[src/rtl/seq_div16.sv]
// -----------------------------------------------------------------------------
// seq_div16 : multi-cycle unsigned restoring radix-2 divider
//
// Each clock in RUN performs one shift/trial-subtract step. A WIDTH-bit
// division therefore takes WIDTH iterations. Results are announced with a
// single-cycle done pulse and are then held until the next completion.
// A zero divisor skips iteration entirely: done is raised on the next cycle
// with quotient = all ones, remainder = dividend and div_by_zero = 1.
//
// Ports
//   clk          in   system clock, rising edge
//   rst_n        in   asynchronous active-low reset
//   start        in   request a division (accepted when busy = 0)
//   dividend     in   numerator, sampled on the accepting edge
//   divisor      in   denominator, sampled on the accepting edge
//   busy         out  operation in progress (state RUN)
//   done         out  one-cycle result-valid pulse
//   quotient     out  unsigned quotient (held between completions)
//   remainder    out  unsigned remainder (held between completions)
//   div_by_zero  out  last completed operation had a zero divisor
//   state_dbg    out  current FSM state, for observation
//
// Handshake: start is a request qualified by busy. On a rising edge where
// start = 1 and busy = 0, the operands are captured and the operation is
// committed; start while busy = 1 is ignored. done = 1 marks the single cycle
// in which quotient/remainder/div_by_zero first present the new result.
// -----------------------------------------------------------------------------
module seq_div16 #(
   parameter int WIDTH = 16
) (
   input  logic             clk,
   input  logic             rst_n,
   input  logic             start,
   input  logic [WIDTH-1:0] dividend,
   input  logic [WIDTH-1:0] divisor,
   output logic             busy,
   output logic             done,
   output logic [WIDTH-1:0] quotient,
   output logic [WIDTH-1:0] remainder,
   output logic             div_by_zero,
   output logic [1:0]       state_dbg
);

   localparam int CW = $clog2(WIDTH) + 1;

   typedef enum logic [1:0] {
      S_IDLE = 2'd0,
      S_RUN  = 2'd1,
      S_DONE = 2'd2
   } state_t;

   state_t           r_state;
   state_t           w_state_next;

   logic [WIDTH-1:0] r_div;        // latched divisor
   logic [WIDTH-1:0] r_rem;        // partial remainder
   logic [WIDTH-1:0] r_quo;        // dividend bits shifting out, quotient bits shifting in
   logic [CW-1:0]    r_cnt;        // iterations still to perform
   logic [WIDTH-1:0] r_quotient;
   logic [WIDTH-1:0] r_remainder;
   logic             r_dbz;

   logic [WIDTH:0]   w_shift;
   logic [WIDTH:0]   w_trial;
   logic             w_borrow;
   logic [WIDTH-1:0] w_rem_next;
   logic [WIDTH-1:0] w_quo_next;
   logic             w_last_iter;
   logic             w_div_zero;

   // One restoring step. The shifted remainder can reach WIDTH+1 bits, so
   // the trial subtract is carried out at WIDTH+1 bits; its MSB is the
   // borrow, which is set exactly when the divisor does not fit.
   always_comb begin
      w_shift     = {r_rem, r_quo[WIDTH-1]};
      w_trial     = w_shift - {1'b0, r_div};
      w_borrow    = w_trial[WIDTH];
      w_rem_next  = w_borrow ? w_shift[WIDTH-1:0] : w_trial[WIDTH-1:0];
      w_quo_next  = {r_quo[WIDTH-2:0], ~w_borrow};
      w_last_iter = (r_cnt == CW'(1));
      w_div_zero  = (divisor == '0);
   end

   // Next-state logic
   always_comb begin
      w_state_next = r_state;
      case (r_state)
         S_IDLE, S_DONE: begin
            if (start) begin
               w_state_next = w_div_zero ? S_DONE : S_RUN;
            end else begin
               w_state_next = S_IDLE;
            end
         end
         S_RUN: begin
            if (w_last_iter) begin
               w_state_next = S_DONE;
            end
         end
         default: w_state_next = S_IDLE;
      endcase
   end

   always_ff @(posedge clk or negedge rst_n) begin
      if (!rst_n) begin
         r_state <= S_IDLE;
      end else begin
         r_state <= w_state_next;
      end
   end

   // Datapath. The visible result registers are written only on completion
   // (last iteration or zero-divisor accept), so they hold during RUN.
   always_ff @(posedge clk or negedge rst_n) begin
      if (!rst_n) begin
         r_div       <= '0;
         r_rem       <= '0;
         r_quo       <= '0;
         r_cnt       <= '0;
         r_quotient  <= '0;
         r_remainder <= '0;
         r_dbz       <= 1'b0;
      end else begin
         case (r_state)
            S_RUN: begin
               r_rem <= w_rem_next;
               r_quo <= w_quo_next;
               r_cnt <= r_cnt - CW'(1);
               if (w_last_iter) begin
                  r_quotient  <= w_quo_next;
                  r_remainder <= w_rem_next;
               end
            end
            default: begin
               if (start) begin
                  if (w_div_zero) begin
                     r_quotient  <= '1;
                     r_remainder <= dividend;
                     r_dbz       <= 1'b1;
                  end else begin
                     r_div <= divisor;
                     r_rem <= '0;
                     r_quo <= dividend;
                     r_cnt <= CW'(WIDTH);
                     r_dbz <= 1'b0;
                  end
               end
            end
         endcase
      end
   end

   assign busy        = (r_state == S_RUN);
   assign done        = (r_state == S_DONE);
   assign quotient    = r_quotient;
   assign remainder   = r_remainder;
   assign div_by_zero = r_dbz;
   assign state_dbg   = r_state;

endmodule

[config.mk]
export PLATFORM = ihp-sg13g2
export DESIGN_NAME = seq_div16
export DESIGN_NICKNAME = d
export VERILOG_FILES = /design/src/rtl/seq_div16.sv
export SDC_FILE = /design/constraint.sdc
export NUM_CORES = 1
export LEC_CHECK = 0
export BUFFER_PORTS_ARGS = -buffer_cell sg13g2_buf_2
export CORE_UTILIZATION = 59
export DETAILED_ROUTE_END_ITERATION = 6
export GPL_TIMING_DRIVEN = 0
export MAX_ROUTING_LAYER = Metal4
export PLACE_DENSITY = 0.83
export SLEW_MARGIN = 20
export SYNTH_ARGS = -nofsm -noshare
export SYNTH_HDL_FRONTEND = slang
export SYNTH_SLANG_ARGS = --single-unit
[constraint.sdc]
create_clock -name clk -period 1.91 [get_ports clk]
set_input_delay 0.2865 -clock clk [delete_from_list [all_inputs] [get_ports clk]]
set_output_delay 0.2865 -clock clk [all_outputs]
set_load 0.05 [all_outputs]
Yosys cells after proc, flatten, opt, wreduce, memory -nomap -nowiden
Cells that the tools add are included.
- ROM bits: 0
- memories kept: 0
- bits in registers: 88
- output and inout bits: 37
- bits in writable memories: 0
- bits of input ports: 35
- latch bits: 0
- multipliers: 0
- add/sub/neg operators: 2
- div/mod/pow operators: 0
- equal/unequal tests: 5
- mux-type cells: 23
- bitwise operators: 3
- order comparisons: 0
- shifts and indexed selects: 0
- reduce and logical (&&, ||, !) cells: 9
- operators with widths (operator ; count):
    $mux 16 ; 15
    $sub 17x16->17 ; 1
    $logic_not 16->1 ; 1
    $mux 5 ; 3
    $mux 2 ; 3
    $reduce_and 3->1 ; 2
    $eq 5x1->1 const B ; 1
    $sub 5x1->5 const B ; 1
    $pmux 2 s2 ; 1
    $reduce_and 2->1 ; 2
    $reduce_bool 2->1 ; 2
    $not 1->1 ; 3
    $eq 2x1->1 const B ; 1
    $eq 2x2->1 const B ; 1
    $logic_not 2->1 ; 1
    $ne 2x1->1 const B ; 1
    $ne 2x2->1 const B ; 1
    $reduce_or 2->1 ; 1
    $mux 1 ; 1

Depth between registers and ports, before layout
Gate-level depths: netlist (run 1).
- depth after elaboration: 4
- mapped depth: 13
- gate-level depth less buffers: 9

Worst setup path before layout (run 1)
Ideal clock, no wire load.
- kind: register to register
- start point: reg r_div[12]
- end point: reg r_remainder[9] (netlist: remainder[9])
- arrival: 1.539 ns
- setup time: 0.123 ns
- cell stages (with the launch flop): 14
- path slack: 0.248 ns
- required time: 1.787 ns
- clock period less this slack: 1.662 ns
- path through: dfrbpq_1 buf_4 nor2b_1 or4_1 nor4_1 nor2b_1 a221oi_1 buf_4 a21o_1 buf_8 and2_1 buf_4 or4_1 nand4_1
- longest elaborated chain between the ends: 4
- RTL lines (item ; RTL line ; RTL):
    start: declaration ; 55 ; logic [WIDTH-1:0] r_div;
    start signal: assignment ; 141 ; r_div <= divisor;
    $sub 17x16->17 ; 76 ; w_trial = w_shift - {1'b0, r_div};
    $mux 16 ; 78 ; w_rem_next = w_borrow ? w_shift[WIDTH-1:0] : w_trial[WIDTH-1:0];
    $mux 16 ; 129 ; if (w_last_iter) begin
    $mux 16 ; 124 ; case (r_state)
    end signal: assignment ; 131 ; r_remainder <= w_rem_next;
    end signal: assignment ; 138 ; r_remainder <= dividend;
    end: declaration ; 60 ; logic [WIDTH-1:0] r_remainder;
No other way between the ends. The select of a mux whose other input is x is not followed.
A chain may end at the register's enable or synchronous reset.

Worst setup path in the final report (run 1)
- start point: reg r_div[0]
- end point: reg r_remainder[15] (netlist: remainder[15])
The elaborated chain is that of the path after synthesis.

==> metrics.md, run 1 <==
| Metric | Value |
|---|---|
| Metal3 Usage GRT | 0.1675 |
| Netlist cell types | 36 |
| Reg clk slew, reported paths | 0.04 ns |
| Hold WC Path Type | in -> reg |
| Commonest non-fill, non-tap cell in the layout | buf_1 |
| Via count | 5365 |
| Failing checks | fanout limit, setup timing |
| DR pass1 iterations | 4 |
| Global-route Metal2 utilization | 0.2912 |
| # hold bufs at CTS | 0 |
| Fraction of layout cells with a size suffix above 1 | 0.2146 |
| Total global-route track usage | 0.1558 |
| Grt ovf | 0 |
| Area Growth Syn to Fin | 21.86% |
| Worst Tran Pin Value | 0.4238 ns |
| DR iter-0 viols | slightly above 400 |
| Crit path DAT | 2.17 ns |
| NumNets Final | 821 |
| Detailed-route DRC error count | 0 |
| Port bufs | 71 |
| Post-Syn Area | ~9600 sq um |
| Worst-path fanout max | 4 |
| CTS Sinks | 88 |
| CTS tree | done |
| Io pins | a little over 70 |
| Largest net degree at the start of global routing | 17 |
| Period utilisation layout | 1.030 |
| CP Launch Type | flip-flop |
| RSZ-0062 raised after global routing | yes |
| #FFs+latches synth | 88 |
| DR WL/cell | 28.93 microns |
| Site row count | 33 |
| Max-Cap Viols | 0 |
| Crit. End Element | flip-flop |
| Clock latency on the worst-skew pair | around 0.34 ns |
| Final clock skew | 0.006021 ns |
| Critical Path RT | ~2.1 ns |
| Post-Syn Area per Cell | 15.67 sq um |
| Max Freq | 508.2 MHz |
| Max-slew headroom | 0.8310 |
| Die area | ~26000 sq um |
| Final hold violations | 0 |
| First-pass GRT wire length | between 30000 and 40000 microns |
| GP Congestion | 0.6241 |
| H-tree depth | 4 |
| Metal4 usage | 0.005157 |
| N_taps | 0 |
| Setup TNS Final | -0.1515 ns |
| Post-synth top area cell | dfrbpq_1 |
| Number of inserted diodes | 0 |
| Pins over their fanout limit | 1 |
| Post-synth top area share | 0.4502 |
| Gr busiest metal | Metal2 |
| Synthesized instance count | 611 |
| Setup ws final | -0.05777 ns |
| Worst vdd ir | 0.01885 V |
| Hold WS | 0.1421 ns |
| Via-per-instance ratio | approximately 6.8 |
| Starting Density | 0.6058 |
| Core Area | between 15000 and 20000 sq um |
| Initial antenna violation count | 0 |
| Post-synthesis net count | around 650 |
| Vias in the first global route | 5127 |
| Die X | 162.4 microns |
| Clk buf depth | 2 |
| Top post-synthesis cells by area | dfrbpq_1, o21ai_1, a21oi_1 |
| Setup violators final | 6 |
| Die Height | 162.4 microns |
| Status | finished with violations |
| Critical path class | reg -> reg |
| CTS Buf Count | 17 |
| Root buf cell | buf_4 |
| Filler instances | 705 |
| Slew Viols, Final | 0 |
| Post-synthesis sequential area ratio | 0.4502 |
| Main synth FF type | dfrbpq_1 |
| Post-DP HPWL | 17040 microns |
| DRT antenna net count | 0 |
| Power density over the cells | about 940 nW/um^2 |
| Routed WL | 22910 microns |
| Warnings, synthesis | 1 |
| Min Tclk post-route | roughly 2 ns |
| P_leak | 0.3469 uW |
| Most frequent cells in the layout | buf_1, buf_2, dfrbpq_1, o21ai_1, a21oi_1 |
==> state kept, by name, indices dropped and copies added, names as in the netlist <==
register     cells
div_by_zero      1
quotient        16
r_cnt            5
r_div           16
r_quo           16
r_rem           16
remainder       16
state_dbg        2
==> path summary, 6_finish.rpt <==
check | start | endpoint | slack [ns] | depth (start not counted)
hold / removal | divisor[7] | r_div[7]$_DFFE_PN0P_ | 0.14 | 2
setup / recovery | r_div[0]$_DFFE_PN0P_ | remainder[15]$_DFFE_PN0P_ | -0.06 | 12
setup reg to reg | r_div[0]$_DFFE_PN0P_ | remainder[15]$_DFFE_PN0P_ | -0.06 | 12
max in group asynchronous | rst_n | r_quo[0]$_DFFE_PN0P_ | 0.90 | 5
hold reg to reg | quotient[1]$_DFFE_PN0P_ | quotient[1]$_DFFE_PN0P_ | 0.31 | 2
min in group asynchronous | rst_n | remainder[4]$_DFFE_PN0P_ | 0.45 | 3
==> per-layer routing <==
| layer | wire [microns] | share of wire |
|---|---|---|
| Metal2 | 11770 | 0.51 |
| Metal3 | 9260 | 0.40 |
| Metal4 | 1880 | 0.082 |
| Metal5 | 0 | 0 |
==> through the flow <==
stage / instances / total power (uW) / cell area (sq um) / utilization / setup WS [ns]
floorplan: 611 / 7434 / 9576 / - / 0.2482
global placement: 682 / 8402 / 10220 / 0.6466 / -0.1061
detailed placement: 728 / 8727 / 10550 / 0.6677 / -0.3493
CTS: 773 / 10160 / 11230 / 0.7102 / 0.003306
global route: 792 / 11570 / 11670 / 0.7383 / -0.1211
finish: 792 / 11020 / 11670 / 0.7383 / -0.05777
==> cells in the mapped netlist, types with 9 or more instances <==
library cell  instances
and2_1               13
nand3_1              29
nor2_1               56
mux2_1               15
dfrbpq_1             88
buf_4                14
nand3b_1              9
a22oi_1              12
buf_1                24
xnor2_1              17
nor2b_1              23
nand2b_1             35
a21oi_1              60
nand4_1              16
a21o_1               11
and3_1               14
o21ai_1              70
inv_1                16
nand2_1              24
==> where the power goes <==
group,internal [uW],switching (uW)
registers,3620,376
logic,2710,3170
clock network,645,492
total,6980,4040
==> kinds of logic (layout without fill, tap and decap cells) <==
| group | after synthesis | in the layout | synth area share |
|---|---|---|---|
| muxes | 17 | 17 | 0.03259 |
| AOI/OAI and AO/OA | 166 | 166 | 0.1710 |
| and+or+nand+nor | 253 | 253 | 0.2454 |
| DFF | 88 | 88 | 0.4502 |
| buffers and inverters | 68 | 249 | 0.07200 |
| xor gates and xnor gates | 19 | 19 | 0.02880 |
==> what timing repair did <==
item | in CTS | in global routing
setup buffers | 20 | 23
setup endpoints to repair | 35 | 49
resized for setup | 19 | 45
pin swaps | 11 | 38
endpoints found under the hold margin | 0 | 0
==> worst max-delay path: stages (launching register included) <==
cell and delay, ns:
dfrbpq_2 0.20, nor2b_2 0.14, a221oi_1 0.11, nand4_1 0.09, nand4_1 0.12, buf_2 0.12
a221oi_1 0.20, buf_4 0.17, buf_8 0.07, mux2_2 0.17, xnor2_1 0.17, a21oi_1 0.12
nor4_2 0.14
==> layout make-up <==
cell class              count  area (sq um)  share of cell area
inverters                  16         88.91            0.007618
plain buffers              49         635.0             0.05442
repair buffers            159          1535              0.1315
clock inverters             8         43.55            0.003731
flip-flops and latches     88          4326              0.3706
clock buffers              17         391.9             0.03358
multi-input cells         455          4650              0.3985
Note: power is estimated with default switching activity, not from simulation.
==> run 2, diff against run 1 <==
Clock period 1.91 ns to 2.2 ns, I/O delays scaled along.
==> run 2 against run 1 <==
Net effect:
- the run ends with fanout limit unresolved
- clock skew down 0.0021 ns
- non-clock buffer count fell by 29
- cell count shrank 3.7%
- die area is the same
- sequential power decreased by 14%
- worst hold slack improved by 0.048 ns
- fmax decreased by 4.8%
==> metrics.md, run 2 (synthesized netlist as in run 1, its figures left out) <==
| Metric | Value |
|---|---|
| Crit path DAT | 2.27 ns |
| Largest net degree at the start of global routing | 17 |
| Final clock skew | 0.003938 ns |
| Die Height | 162.4 microns |
| Clk buf depth | 2 |
| Hold WC Path Type | in -> reg |
| Io pins | 72 |
| Commonest non-fill, non-tap cell in the layout | dfrbpq_1 |
| DRT antenna net count | 0 |
| CTS Sinks | 88 |
| Min Tclk post-route | about 2.1 ns |
| Number of inserted diodes | 0 |
| Min-delay src | divisor[7] |
| DR iter-0 viols | 346 |
| Max-slew headroom | 0.8172 |
| Reg clk slew, reported paths | 0.04 ns |
| Slew Viols, Final | 0 |
| Cell Count Post-Placement | roughly 730 |
| Metal3 WL | 8971 microns |
| Port bufs | ~70 |
| CTS tree | done |
| Root buf cell | buf_4 |
| Routed WL | 21490 microns |
| Power density over the cells | roughly 790 nW/um^2 |
| N_taps | 0 |
| Starting Density | 0.6058 |
| Worst Tran Pin Value | around 0.46 ns |
| Via count | about 5100 |
| Area Growth Syn to Fin | 15.74% |
| Failing checks | fanout limit |
| Max-Cap Viols | 0 |
| Wl on Metal2 | 11050 microns |
| CTS Buf Count | 17 |
| Metal4 WL | 1471 microns |
| Max Freq | roughly 480 MHz |
| Final hold violations | 0 |
| RSZ-0062 raised after global routing | no |
| Grt ovf | 0 |
| NumNets Final | 792 |
| Vias in the first global route | 5060 |
| CP Launch Type | flip-flop |
| Crit. End Element | flip-flop |
| Non-Filler Instances | 763 |
| Detailed-route DRC error count | 0 |
| Crit path launch | r_div[0]$_DFFE_PN0P_ |
| R2R Path Start | r_div[0]$_DFFE_PN0P_ |
| Total global-route track usage | 0.1528 |
| Clock latency on the worst-skew pair | 0.34 ns |
| Worst vdd ir | approximately 0.014 V |
| Initial antenna violation count | 0 |
| Critical Path RT | 2.40 ns |
| Period utilisation layout | 0.9393 |
| Pins over their fanout limit | 1 |
| Most frequent cells in the layout | dfrbpq_1, buf_2, buf_1, o21ai_1, a21oi_1 |
| Worst-path fanout max | 8 |
| GP Congestion | 0.6241 |
| P_leak | 0.3660 uW |
| Die X | 162.4 microns |
| Critical path class | reg -> reg |
| Core Area | between 15000 and 20000 sq um |
| Post-DP HPWL | 17040 microns |
| Final Instance Area | 11080 sq um |
| Setup violators final | 0 |
| Status | finished with violations |
| H-tree depth | 4 |
| Via-per-instance ratio | 6.735 |
| DR pass1 iterations | 4 |
| Site row count | 33 |
| DR WL/cell | 28.16 microns |
| Fraction of layout cells with a size suffix above 1 | 0.1796 |
| Filler instances | 762 |
| Die area | 26370 sq um |
| First-pass GRT wire length | 33470 microns |
| Cell Area, Placed | ~11000 sq um |
[run 2: through the flow]
stage	setup TNS, ns	power (uW)	hold slack (ns)	utilization	worst slack, ns
detailed placement	-0.5341	7577	0.2972	0.6677	-0.05926
floorplan	0	6454	0.2842	-	0.5382
global route	0	9175	0.1567	0.7012	0.02289
finish	0	8712	0.1897	0.7012	0.1335
CTS	0	8596	0.1742	0.6959	0.03882
global placement	0	7294	0.2927	0.6466	0.1404
[run 2: timing repair]
| item | CTS | global route |
|---|---|---|
| setup buffers | 1 | 9 |
| gates resized for setup | 2 | 6 |
| hold buffers | 0 | 0 |
| pin swaps | 0 | 3 |
| endpoints found under the setup margin | 16 | 25 |
[run 2: routing by layer]
metal	up-vias	share of wire	global-route usage
Metal1	2499	-	-
Metal2	2372	0.51	0.2840
Metal3	268	0.42	0.1647
Metal4	0	0.068	0.006017
Metal5	-	0	-
[run 2: worst max-delay path: stages, from the launching register on]
cell and delay, ns:
dfrbpq_1 0.23, nor2b_2 0.19, a221oi_1 0.13, nand4_1 0.12
nand4_1 0.21, a221oi_1 0.20, buf_4 0.15, o21ai_1 0.05
buf_4 0.10, buf_8 0.08, buf_2 0.14, a22oi_1 0.12
xnor2_1 0.11, o21ai_1 0.11
[run 2: path summary, 6_finish.rpt]
path	end	slack, ns	depth (start not counted)
worst max-delay path	r_rem[14]$_DFFE_PN0P_	0.13	13
worst min-delay path	r_div[7]$_DFFE_PN0P_	0.19	2
worst max register to register	r_rem[14]$_DFFE_PN0P_	0.13	13
worst min register to register	quotient[1]$_DFFE_PN0P_	0.31	2
max in group asynchronous	r_quo[0]$_DFFE_PN0P_	1.16	5
min in group asynchronous	remainder[4]$_DFFE_PN0P_	0.48	3
[run 2: final cells by class]
class	instances	area, sq um	area share
clock inverters	8	43.55	0.003929
repair buffers	127	1065	0.09609
multi-input cells	455	4583	0.4135
flip-flops and latches	88	4311	0.3889
inverters	16	87.09	0.007857
clock buffers	17	391.9	0.03536
plain buffers	52	602.4	0.05435
[run 2: power breakdown]
| part | internal (uW) | switching [uW] |
|---|---|---|
| combinational | 1760 | 2540 |
| clock | 559 | 424 |
| sequential | 3130 | 300 |
